$ cat src/rtl/mem_arb_pkg.sv
// mem_arb_pkg -- shared types and limits for the two-port SRAM arbiter.
//   state_t : arbiter FSM states (IDLE, RD_WAIT)
//   port_t  : requester identity (PORT_A = CPU, PORT_B = loader)
//   MEM_LAT_MIN / MEM_LAT_MAX : supported SRAM read latency range
//   WAIT_CNT_W : width of the optional per-port wait counters
package mem_arb_pkg;

  typedef enum logic [0:0] {
    IDLE    = 1'b0,
    RD_WAIT = 1'b1
  } state_t;

  typedef enum logic [0:0] {
    PORT_A = 1'b0,
    PORT_B = 1'b1
  } port_t;

  localparam int MEM_LAT_MIN = 1;
  localparam int MEM_LAT_MAX = 3;
  localparam int WAIT_CNT_W  = 16;

endpackage

$ cat src/rtl/rr_arb2.sv
// rr_arb2 -- two-way round-robin decision, purely combinational.
//   req_a, req_b : requests from port A and port B
//   last         : port that won the previous grant
//   sel          : chosen port (meaningful only while valid is high)
//   valid        : at least one request is present
module rr_arb2
  import mem_arb_pkg::*;
(
  input  logic  req_a,
  input  logic  req_b,
  input  port_t last,
  output port_t sel,
  output logic  valid
);

  always_comb begin
    valid = req_a | req_b;
    if (req_a && req_b) begin
      // Tie: hand the grant to whoever did not win last time.
      sel = (last == PORT_A) ? PORT_B : PORT_A;
    end else if (req_b) begin
      sel = PORT_B;
    end else begin
      sel = PORT_A;
    end
  end

endmodule

$ cat src/rtl/mem_arbiter.sv
// mem_arbiter -- shares one single-port SRAM between a CPU port (A) and a
// loader port (B). Writes complete in the grant cycle; a read parks the
// arbiter in RD_WAIT for MEM_LAT cycles until the read data returns.
//
// Ports:
//   clk, reset_n                 clock, asynchronous active-low reset
//   a_/b_req_i, we_i, addr_i, wdata_i   request side of each port
//   a_/b_gnt_o                   one-cycle grant pulse
//   a_/b_rvalid_o, rdata_o       one-cycle read return (data zero otherwise)
//   mem_en_o, mem_we_o, mem_addr_o, mem_wdata_o, mem_rdata_i   SRAM side
//   busy_o                       high while a read is outstanding
//   a_/b_wait_cnt_o              saturating wait-cycle counters, present only
//                                when MEM_ARB_PERF_EN is defined
//
// Build option: MEM_ARB_PERF_EN adds the wait-cycle counters.
module mem_arbiter
  import mem_arb_pkg::*;
#(
  parameter int ADDR_W  = 16,
  parameter int DATA_W  = 16,
  parameter int MEM_LAT = 1
) (
  input  logic              clk,
  input  logic              reset_n,
  input  logic              a_req_i,
  input  logic              a_we_i,
  input  logic [ADDR_W-1:0] a_addr_i,
  input  logic [DATA_W-1:0] a_wdata_i,
  input  logic              b_req_i,
  input  logic              b_we_i,
  input  logic [ADDR_W-1:0] b_addr_i,
  input  logic [DATA_W-1:0] b_wdata_i,
  output logic              a_gnt_o,
  output logic              b_gnt_o,
  output logic              a_rvalid_o,
  output logic              b_rvalid_o,
  output logic [DATA_W-1:0] a_rdata_o,
  output logic [DATA_W-1:0] b_rdata_o,
  output logic              mem_en_o,
  output logic              mem_we_o,
  output logic [ADDR_W-1:0] mem_addr_o,
  output logic [DATA_W-1:0] mem_wdata_o,
  input  logic [DATA_W-1:0] mem_rdata_i,
`ifdef MEM_ARB_PERF_EN
  output logic [WAIT_CNT_W-1:0] a_wait_cnt_o,
  output logic [WAIT_CNT_W-1:0] b_wait_cnt_o,
`endif
  output logic              busy_o
);

  localparam int CNT_W = $clog2(MEM_LAT_MAX);

  generate
    if (MEM_LAT < MEM_LAT_MIN || MEM_LAT > MEM_LAT_MAX) begin : g_bad_lat
      $error("mem_arbiter: MEM_LAT must be in 1..3");
    end
  endgenerate

  state_t            state;
  port_t             last_winner;
  port_t             rd_owner;
  logic [CNT_W-1:0]  lat_cnt;

  port_t             arb_sel;
  logic              arb_valid;
  logic              grant;
  logic              rd_done;
  logic              sel_we;
  logic [ADDR_W-1:0] sel_addr;
  logic [DATA_W-1:0] sel_wdata;

  rr_arb2 u_rr (
    .req_a (a_req_i),
    .req_b (b_req_i),
    .last  (last_winner),
    .sel   (arb_sel),
    .valid (arb_valid)
  );

  // Grants are gated by reset_n so every output reads zero while in reset,
  // even though the request inputs may still be active.
  assign grant     = reset_n && (state == IDLE) && arb_valid;
  assign sel_we    = (arb_sel == PORT_B) ? b_we_i    : a_we_i;
  assign sel_addr  = (arb_sel == PORT_B) ? b_addr_i  : a_addr_i;
  assign sel_wdata = (arb_sel == PORT_B) ? b_wdata_i : a_wdata_i;

  // The counter starts at 0 in the first RD_WAIT cycle, so data is due
  // when it reaches MEM_LAT-1.
  assign rd_done = (state == RD_WAIT) && (lat_cnt == CNT_W'(MEM_LAT - 1));

  assign a_gnt_o     = grant && (arb_sel == PORT_A);
  assign b_gnt_o     = grant && (arb_sel == PORT_B);
  assign mem_en_o    = grant;
  assign mem_we_o    = grant && sel_we;
  assign mem_addr_o  = grant ? sel_addr  : '0;
  assign mem_wdata_o = grant ? sel_wdata : '0;

  assign a_rvalid_o = rd_done && (rd_owner == PORT_A);
  assign b_rvalid_o = rd_done && (rd_owner == PORT_B);
  assign a_rdata_o  = a_rvalid_o ? mem_rdata_i : '0;
  assign b_rdata_o  = b_rvalid_o ? mem_rdata_i : '0;
  assign busy_o     = (state == RD_WAIT);

  always_ff @(posedge clk or negedge reset_n) begin
    if (!reset_n) begin
      state       <= IDLE;
      last_winner <= PORT_B;
      rd_owner    <= PORT_A;
      lat_cnt     <= '0;
    end else begin
      case (state)
        IDLE: begin
          if (grant) begin
            last_winner <= arb_sel;
            if (!sel_we) begin
              state    <= RD_WAIT;
              rd_owner <= arb_sel;
              lat_cnt  <= '0;
            end
          end
        end
        RD_WAIT: begin
          if (rd_done) begin
            state   <= IDLE;
            lat_cnt <= '0;
          end else begin
            lat_cnt <= lat_cnt + 1'b1;
          end
        end
        default: state <= IDLE;
      endcase
    end
  end

`ifdef MEM_ARB_PERF_EN
  // Cycles spent requesting without being granted, saturating at all-ones.
  always_ff @(posedge clk or negedge reset_n) begin
    if (!reset_n) begin
      a_wait_cnt_o <= '0;
      b_wait_cnt_o <= '0;
    end else begin
      if (a_req_i && !a_gnt_o && (a_wait_cnt_o != '1)) begin
        a_wait_cnt_o <= a_wait_cnt_o + 1'b1;
      end
      if (b_req_i && !b_gnt_o && (b_wait_cnt_o != '1)) begin
        b_wait_cnt_o <= b_wait_cnt_o + 1'b1;
      end
    end
  end
`else
  // Wait-cycle counters are not built in this configuration.
`endif

endmodule

$ cat config.mk
export PLATFORM = ihp-sg13g2
export DESIGN_NAME = mem_arbiter
export DESIGN_NICKNAME = d
export VERILOG_FILES = /design/src/rtl/mem_arb_pkg.sv /design/src/rtl/rr_arb2.sv /design/src/rtl/mem_arbiter.sv
export SDC_FILE = /design/constraint.sdc
export NUM_CORES = 1
export LEC_CHECK = 0
export BUFFER_PORTS_ARGS = -buffer_cell sg13g2_buf_4
export CAP_MARGIN = 20
export CORE_MARGIN = 20
export CORE_UTILIZATION = 33
export DETAILED_ROUTE_END_ITERATION = 12
export PLACE_DENSITY = 0.82
export SETUP_SLACK_MARGIN = 0.02
export SYNTH_ARGS = -nofsm -noshare
export SYNTH_HDL_FRONTEND = slang
export SYNTH_HIERARCHICAL = 1
export SYNTH_SLANG_ARGS = --single-unit
$ cat constraint.sdc
create_clock -name clk -period 1 [get_ports clk]
set_input_delay 0.15 -clock clk [delete_from_list [all_inputs] [get_ports clk]]
set_output_delay 0.15 -clock clk [all_outputs]
set_load 0.02 [all_outputs]
==> results.toml, run 1 <==
[clock_tree]
cts_setup_buffers = 8
holdBufCountCts = 0
root_buffer = "buf_4"
numCtsBuffers = 3
cts.path.max_buffers = 2
cts_max_level = 1
cts.sinks = 5
post_cts_resized = 116

[synth]
yosysTopAreaCellShare_pct = 28.0
synth_top_cell_by_area = "nand2_1"
yosysWarnings = 4
synthTopCellsByArea = "nand2_1 28%, a21oi_1 18%, and2_1 17%"
synth_area_sq_um = 1710
synth-seq-cells = 5
synth_nets = 262
ys_seq_area_share_pct = 14.3
syn_inst = 176
ys_types = 20
syn_area_per_cell_sq_um = 9.72

[run_status]
status = "stopped before the end"
failing_step = "4_1_cts"
stop_error = "[ERROR DPL-0038] Utilization greater than 100%, impossible to legalize"

[placement]
numPortBuffers = 156
hpwlAfterDp_microns = 8770
gp_congestion = 0.655

[floorplan]
chipWidth_microns = 112
initial_core_util_pct = 35.2
core.rowCount = 18
num_io_pins = 157
dieHeight_microns = 112
==> synthesized netlist by cell type <==
master	number
buf_8	2
inv_1	6
nor4_2	2
or2_1	2
nand3_1	2
and2_1	33
a21oi_1	34
nand2_1	66
inv_2	1
a22oi_1	1
o21ai_1	4
nor2b_1	1
dfrbpq_1	5
buf_1	8
xor2_1	1
buf_2	3
nand3b_1	1
mux2_1	1
inv_4	1
nor2_1	2
==> logic make-up after synthesis <==
family / after synthesis / share of synthesized area [%]
AND/OR/NAND/NOR: 109 / 52.3
AO/OA/AOI/OAI: 39 / 20.8
buffers and inverters: 21 / 10.7
flip-flops: 5 / 14.3
XOR/XNOR: 1 / 0.848
multiplexers: 1 / 1.06
==> per-stage QoR <==
step                      area (sq um)  setup slack, ps  instances
after floorplan                   1760             10.5        176
after global placement            4180            -74.0        347
after detailed placement          4180             -124        347
==> run 2, diff against run 1 <==
--- a/config.mk
+++ b/config.mk
@@ -7,11 +7,10 @@
 export LEC_CHECK = 0
 export BUFFER_PORTS_ARGS = -buffer_cell sg13g2_buf_4
 export CAP_MARGIN = 20
-export CORE_MARGIN = 20
-export CORE_UTILIZATION = 33
+export CORE_AREA = 20 20 111 114
 export DETAILED_ROUTE_END_ITERATION = 12
-export PLACE_DENSITY = 0.82
-export SETUP_SLACK_MARGIN = 0.02
+export DIE_AREA = 0 0 131 134
+export PLACE_DENSITY_LB_ADDON = 0.15
 export SYNTH_ARGS = -nofsm -noshare
 export SYNTH_HDL_FRONTEND = slang
 export SYNTH_HIERARCHICAL = 1
==> results.toml, run 2 <==
[worst_setup_path]
reg2reg_slack_ps = -100
crit_path_end = "mem_addr_o[4]"
crit_path_start = "last_winner$_DFFE_PN1P_"
critPathMaxFanout = 8
arrival_ps = 990
start_kind = "flop"
cp_num_buf_inv = 4
slowest_stage = "dfrbpq_1"
r2r-start = "last_winner$_DFFE_PN1P_"
worstPathRequired_ps = 850
path_cells = "inv_2 > a21oi_2 > buf_8 > buf_8 > nand2_1 > a21oi_2 > buf_8"
path_class = "reg2out"
crit_path_end_kind = "primary output"
cp.depth = 7
rr_worst_depth = 7
path_delay_family = "buffers and inverters"
critPathMaxStageDelay_ps = 180
path_common_cell = "buf_8"
reg2reg_to = "busy_o$_DFF_PN0_"

[synth]
synth_nets = 262
synth_top_cell_by_area = "nand2_1"
synth.most_common_cell = "nand2_1"
synth_area_sq_um = 1710
syn_inst = 176
ys_types = 20
yosysWarnings = 4
yosysTopAreaCellShare_pct = 28.0
ys.flop_type = "dfrbpq_1"
syn_area_per_cell_sq_um = 9.72
synthTopCellsByArea = "nand2_1 28%, a21oi_1 18%, and2_1 17%"
synth_commonest_cells = "66 x nand2_1, 34 x a21oi_1, 33 x and2_1"
ys_seq_area_share_pct = 14.3
synth-seq-cells = 5

[cells_and_area]
final_cell_mix = "97 x buf_4, 79 x buf_8, 44 x nand2_1"
largest_reg_flops = 2
nets = 458
nFillCells = 417
register_area_sq_um = 252
regMostFlops = "lat_cnt"
layout_commonest_cell = "buf_4"
num_antenna_cells = 0
syn_to_final_growth_pct = 219
drive_above_1_share_pct = 69.5
multi_input_area_sq_um = 1540

[timing]
skew_ps = 1.02
maxSlewViolCount = 0
min_period_over_period_pct = 114
max_freq_ghz = 0.878
setup_ws_ps = -138
relSlewSlack_pct = 93.1
tightest_slew_ps = 173
setup_viol = 70
rsz0062_at_grt = "yes"
drv_fanout = 0
whs_ps = 208
finalHoldViolCount = 0
period_minus_slack_ps = 1140

[detailed_routing]
vias_per_cell = 4.66
postRouteAntennaNets = 0
drt_iter0_drc = 85
num_vias = 1729
post_drt_wl_per_cell_microns = 27.3
drc_errors = 0
drtPass1Iterations = 4
wl_microns = 10100

[global_route]
grt_pass1_wl_microns = 14300
grt_overflow = 0
grt_max_degree = 9
grt_antenna_before_repair = 0
grt_pass1_vias = 1793
grtUsageTotal_pct = 7.52

[placement]
hpwlAfterDp_microns = 8230
dp_slack_ps = -54.6
numPortBuffers = 156
gp_congestion = 0.600

[clock_tree]
cts_max_level = 1
clock_latency_ps = 150
root_buffer = "buf_4"
numCtsBuffers = 3
cts.sinks = 5
tritoncts = "built"
holdBufCountCts = 0
cts.path.max_buffers = 2
clk_pin_slew_worst_paths_ps = 30

[floorplan]
chipWidth_microns = 131
coreArea_sq_um = 8230
core.rowCount = 24
taps = 0
die-area_sq_um = 17600
dieHeight_microns = 134
initial_core_util_pct = 20.8
num_io_pins = 157

[run_status]
failed_checks = "negative setup slack"
status = "finished, violations left"

[job]
drv_cap = 0

[pwr]
vdd_drop_max_v = 0.00444
p_per_area_nw_per_um2 = 606
leakage_nw = 259

[worst_hold_path]
hold_class = "in2reg"
==> run 2: cell counts after synthesis <==
No cell type changed its count.
==> run 2: cell type report <==
type | count | area share [%]
timing repair buffer | 204 | 64.9
multi-input combinational | 150 | 28.3
sequential | 5 | 4.62
inverter | 8 | 1.30
clock buffer | 3 | 0.797
clock inverter | 1 | 0.0996
==> run 2: where the power goes <==
part | switching [mW] | internal [mW]
Combinational | 1.12 | 1.59
Clock | 0.0510 | 0.112
Sequential | 0.0411 | 0.388
Total | 1.22 | 2.09
==> run 2: worst register-to-register path: stages, from the launching register on <==
cell	delay [ps]
dfrbpq_1	180
inv_2	40
a21oi_2	130
buf_2	120
mux2_1	170
buf_1	80
o21ai_1	160
and2_1	130
==> run 2: timing repair <==
action	in CTS	in global routing
setup buffers	12	4
setup endpoints to repair	71	73
resized for setup	129	42
pin swaps	49	15
==> run 2: cell families after synthesis <==
logic type / share of synthesized area [%]
xor gates and xnor gates: 0.848
and+or+nand+nor: 52.3
DFF: 14.3
buffers and inverters: 10.7
AOI/OAI and AO/OA: 20.8
muxes: 1.06
==> run 2: per-stage QoR <==
stage                     cell area (sq um)  total power [mW]  utilization, %  std cells  TNS (ps)
after CTS                              5200              3.12            63.2        368     -6000
after global placement                 4130              2.23            50.2        352      -428
final                                  5460              3.31            66.4        371     -5040
after floorplan                        1710              1.26               -        176         0
after detailed placement               4130              2.23            50.2        352     -1050
after global routing                   5460              3.49            66.4        371     -9410
==> run 2: worst min-delay path by stage <==
stage	slack (ps)	cells after the start	endpoint	start
after floorplan	250	0	last_winner$_DFFE_PN1P_	reset_n
after CTS	210	3	rd_owner$_DFFE_PN0P_	b_we_i
final	210	3	rd_owner$_DFFE_PN0P_	b_we_i
after global routing	210	3	rd_owner$_DFFE_PN0P_	b_we_i
after global placement	300	2	last_winner$_DFFE_PN1P_	last_winner$_DFFE_PN1P_
after detailed placement	300	2	last_winner$_DFFE_PN1P_	last_winner$_DFFE_PN1P_
==> run 2: routing by layer <==
| metal | GRT usage, % | wire length, microns | vias to the layer above |
|---|---|---|---|
| Metal5 | 0 | 0 | - |
| Metal1 | - | - | 955 |
| Metal2 | 18.5 | 5220 | 759 |
| Metal3 | 12.4 | 4820 | 15 |
| Metal4 | 0 | 91 | 0 |
No activity file was read; power rests on OpenSTA's default activity.
==> run 3, diff against run 2 <==
==> constraint.sdc (replaced) <==
create_clock -name clk -period 1.45 [get_ports clk]
set_input_delay 0.2175 -clock clk [delete_from_list [all_inputs] [get_ports clk]]
set_output_delay 0.2175 -clock clk [all_outputs]
set_load 0.02 [all_outputs]
==> results.toml, run 3 (synthesis results as in run 2) <==
[detailed_routing]
num_vias = 1589
postRouteAntennaNets = 0
wl_metal2_microns = 4080
top_layer_used = "Metal4"
dr_wl_metal4_microns = 67
drtPass1Iterations = 4
post_drt_wl_per_cell_microns = 25.6
drc_errors = 0
drt_iter0_drc = 50
wl_microns = 8830
vias_per_cell = 4.61
metal3_length_microns = 4690

[floorplan]
num_io_pins = 157
die-area_sq_um = 17600
dieHeight_microns = 134
chipWidth_microns = 131
coreArea_sq_um = 8230
core.rowCount = 24
initial_core_util_pct = 20.8
taps = 0

[run_status]
status = "complete, no violations"

[clock_tree]
clk_pin_slew_worst_paths_ps = 30
cts.sinks = 5
cts_max_level = 1
holdBufCountCts = 0
post_cts_resized = 0
cts_setup_buffers = 0
clock_latency_ps = 160
tritoncts = "built"
numCtsBuffers = 3
cts.path.max_buffers = 2
root_buffer = "buf_4"

[timing]
skew_ps = 1.50
setup_ws_ps = 104
period_minus_slack_ps = 1350
relSlewSlack_pct = 90.5
setup_viol = 0
rsz0062_at_grt = "yes"
whs_ps = 264
max_freq_ghz = 0.743
maxSlewViolCount = 0
tightest_slew_ps = 238
fin_setup_tns_ps = 0
drv_fanout = 0
finalHoldViolCount = 0
min_period_over_period_pct = 92.8

[placement]
gp_congestion = 0.622
numPortBuffers = 156
hpwlAfterDp_microns = 8110
dp_slack_ps = 192

[worst_setup_path]
path_class = "reg2out"
arrival_ps = 1130
crit_path_end_kind = "primary output"
critPathMaxFanout = 8
worstPathRequired_ps = 1230
start_kind = "flop"

[cells_and_area]
final_cell_mix = "160 x buf_4, 66 x nand2_1, 34 x a21oi_1"
nFillCells = 514
nets = 432
multi_input_area_sq_um = 1280
regMostFlops = "lat_cnt"
drive_above_1_share_pct = 50.1
num_antenna_cells = 0
register_area_sq_um = 245
syn_to_final_growth_pct = 140
layout_commonest_cell = "buf_4"
largest_reg_flops = 2

[global_route]
grt_overflow = 0
grt_max_degree = 9
grt_pass1_vias = 1724
grt_pass1_wl_microns = 13000
grtUsageTotal_pct = 6.89
grt_antenna_before_repair = 0

[pwr]
p_per_area_nw_per_um2 = 389
leakage_nw = 298
vdd_drop_max_v = 0.00269

[worst_hold_path]
hold_class = "in2async"

[job]
drv_cap = 0
[run 3: changes by cell type in the layout (fill, tap and decap cells not counted), moves of 3 or more]
cell,before,now
buf_8,79,2
buf_4,97,160
a21oi_1,4,34
a21oi_2,30,0
nand2_1,44,66
nand2_2,22,0
buf_1,19,12
and2_1,29,33
and2_2,4,0
dfrbpq_1,1,5
dfrbpq_2,4,0
buf_2,10,7
inv_1,4,7
[run 3: path summary, 6_finish.rpt]
kind	start	endpoint	slack, ps	cells after the start
min in group clk	b_we_i	rd_owner$_DFFE_PN0P_	280	3
max in group asynchronous	reset_n	last_winner$_DFFE_PN1P_	1160	1
worst min register to register	last_winner$_DFFE_PN1P_	last_winner$_DFFE_PN1P_	290	2
worst max-delay path	busy_o$_DFF_PN0_	a_rdata_o[14]	100	5
worst max register to register	last_winner$_DFFE_PN1P_	busy_o$_DFF_PN0_	400	6
worst min-delay path	reset_n	lat_cnt[1]$_DFFE_PN0P_	260	1
[run 3: stage by stage]
stage / std cells / instance area (sq um) / total power [mW] / utilization (%)
after global placement: 341 / 4060 / 1.50 / 49.3
after detailed placement: 341 / 4060 / 1.50 / 49.3
final: 345 / 4100 / 1.60 / 49.9
after floorplan: 176 / 1710 / 0.871 / -
after CTS: 345 / 4100 / 1.62 / 49.9
after global routing: 345 / 4100 / 1.71 / 49.9
[run 3: power by group]
group	internal, mW	total [mW]	switching, mW
Clock	0.0773	0.113	0.0357
Combinational	0.597	1.18	0.585
Sequential	0.260	0.300	0.0398
[run 3: final cells by class]
| cell class | instances | area share, % |
|---|---|---|
| clock buffers | 3 | 1.06 |
| clock inverters | 1 | 0.133 |
| multi-input cells | 150 | 31.3 |
| repair buffers | 178 | 60.3 |
| flip-flops and latches | 5 | 5.97 |
| inverters | 8 | 1.24 |
[run 3: worst max-delay path: stages (launching register included)]
cell and delay [ps]:
dfrbpq_1 250, inv_4 50, nor4_2 240, buf_1 200, and2_1 120, buf_4 100
[run 3: per-layer routing]
metal	vias to the layer above	GRT usage (%)
Metal1	902	-
Metal2	673	15.1
Metal3	14	12.7
Metal4	0	0.0549
Metal5	-	0
==> run 4, diff against run 3 <==
--- a/config.mk
+++ b/config.mk
@@ -7,9 +7,9 @@
 export LEC_CHECK = 0
 export BUFFER_PORTS_ARGS = -buffer_cell sg13g2_buf_4
 export CAP_MARGIN = 20
-export CORE_AREA = 20 20 111 114
+export CORE_AREA = 18 18 109 112
 export DETAILED_ROUTE_END_ITERATION = 12
-export DIE_AREA = 0 0 131 134
+export DIE_AREA = 0 0 127 130
 export PLACE_DENSITY_LB_ADDON = 0.15
 export SYNTH_ARGS = -nofsm -noshare
 export SYNTH_HDL_FRONTEND = slang
==> constraint.sdc (replaced) <==
create_clock -name clk -period 1.3 [get_ports clk]
set_input_delay 0.195 -clock clk [delete_from_list [all_inputs] [get_ports clk]]
set_output_delay 0.195 -clock clk [all_outputs]
set_load 0.02 [all_outputs]
==> results.toml, run 4 (synthesis results as in run 2) <==
[detailed_routing]
post_drt_wl_per_cell_microns = 24.4
drt_iter0_drc = 51
dr_wl_metal4_microns = 21
drc_errors = 0
metal3_length_microns = 4660
top_layer_used = "Metal4"
postRouteAntennaNets = 0
drtPass1Iterations = 4
wl_microns = 8710
wl_metal2_microns = 4030
num_vias = 1630
vias_per_cell = 4.57

[placement]
hpwlAfterDp_microns = 7910
place_inst = 349
dp_slack_ps = 132
dpl_cell_area_sq_um = 4140
numPortBuffers = 156
gp_congestion = 0.600

[worst_setup_path]
arrival_ps = 1030
slowest_stage = "dfrbpq_1"
r2r-start = "last_winner$_DFFE_PN1P_"
start_kind = "flop"
critPathMaxFanout = 5
path_cells = "inv_2 > nor4_2 > buf_2 > buf_1 > and2_1 > buf_4"
crit_path_start = "rd_owner$_DFFE_PN0P_"
critPathMaxStageDelay_ps = 210
crit_path_end_kind = "primary output"
worstPathRequired_ps = 1110
path_class = "reg2out"

[pwr]
p_per_area_nw_per_um2 = 435
vdd_drop_max_v = 0.00282
leakage_nw = 292

[cells_and_area]
regMostFlops = "lat_cnt"
largest_reg_flops = 2
drive_above_1_share_pct = 50.7
final_cell_mix = "161 x buf_4, 66 x nand2_1, 33 x and2_1"
num_antenna_cells = 0
nets = 444
final_util_pct = 51.6
fin_area_sq_um = 4250
syn_to_final_growth_pct = 148
layout_commonest_cell = "buf_4"
post_layout_nonfiller_instances = 357

[run_status]
status = "complete, no violations"

[clock_tree]
cts.sinks = 5
holdBufCountCts = 0
cts_max_level = 1
tritoncts = "built"
cts.path.max_buffers = 2
clock_latency_ps = 160
clk_pin_slew_worst_paths_ps = 30
numCtsBuffers = 3
root_buffer = "buf_4"

[timing]
relSlewSlack_pct = 93.4
setup_ws_ps = 79.9
max_freq_ghz = 0.820
rsz0062_at_grt = "yes"
period_minus_slack_ps = 1220
drv_fanout = 0
finalHoldViolCount = 0
min_period_over_period_pct = 93.9
tightest_slew_ps = 165
skew_ps = 0.416
setup_viol = 0
maxSlewViolCount = 0
fin_setup_tns_ps = 0

[floorplan]
num_io_pins = 157
coreArea_sq_um = 8230
die-area_sq_um = 16500
taps = 0
core.rowCount = 24
chipWidth_microns = 127
initial_core_util_pct = 20.8
dieHeight_microns = 130

[global_route]
grt_overflow = 0
grt_antenna_before_repair = 0
grt_max_degree = 9
grt_pass1_wl_microns = 12600
grtUsageTotal_pct = 7.01
grt_pass1_vias = 1750

[worst_hold_path]
hold_class = "in2async"

[job]
drv_cap = 0
## run 4: cell types whose count changed in the layout (fill, tap and decap cells not counted), sizes merged
cell  change
buf      +12
## run 4: per-layer routing
metal   vias up  track usage [%]
Metal1      928                -
Metal2      688             15.0
Metal3       14             13.1
Metal4        0                0
Metal5        -                0
## run 4: what timing repair did
action                                  in CTS  in global routing
endpoints found under the setup margin       2                 44
setup buffers                                2                  2
resized for setup                            0                  9
gates cloned                                 0                  0
pin swaps                                    0                  1
## run 4: final cells by class
class | instances | area (sq um)
Clock buffer | 3 | 43.5
Sequential cell | 5 | 247
Inverter | 8 | 50.8
Clock inverter | 1 | 5.44
Timing Repair Buffer | 190 | 2610
Multi-Input combinational cell | 150 | 1290
Fill cell | 512 | 3980
## run 4: worst paths after layout
kind	to	slack, ps	depth (start not counted)
max	b_rdata_o[3]	80	6
min	lat_cnt[0]$_DFFE_PN0P_	240	1
max reg2reg	busy_o$_DFF_PN0_	300	6
min reg2reg	last_winner$_DFFE_PN1P_	320	2
max in group asynchronous	last_winner$_DFFE_PN1P_	1040	1
min in group clk	rd_owner$_DFFE_PN0P_	260	3
## run 4: metrics by stage
step,hold slack (ps),power (mW)
2_1_floorplan,274,0.971
3_3_place_gp,294,1.70
3_5_place_dp,298,1.71
4_1_cts,243,1.85
5_1_grt,241,1.97
6_report,242,1.85
## run 4: worst max-delay path, delay by kind of cell (launching register included)
| family | cells | cell delay [ps] |
|---|---|---|
| buf+inv | 4 | 390 |
| flops | 1 | 210 |
| simple gates | 2 | 270 |
## run 4: report_power, final
group          switching (mW)  internal, mW  total, mW
combinational           0.670         0.713       1.38
clock                  0.0411        0.0862      0.128
sequential             0.0428         0.293      0.336
total                   0.754          1.09       1.85
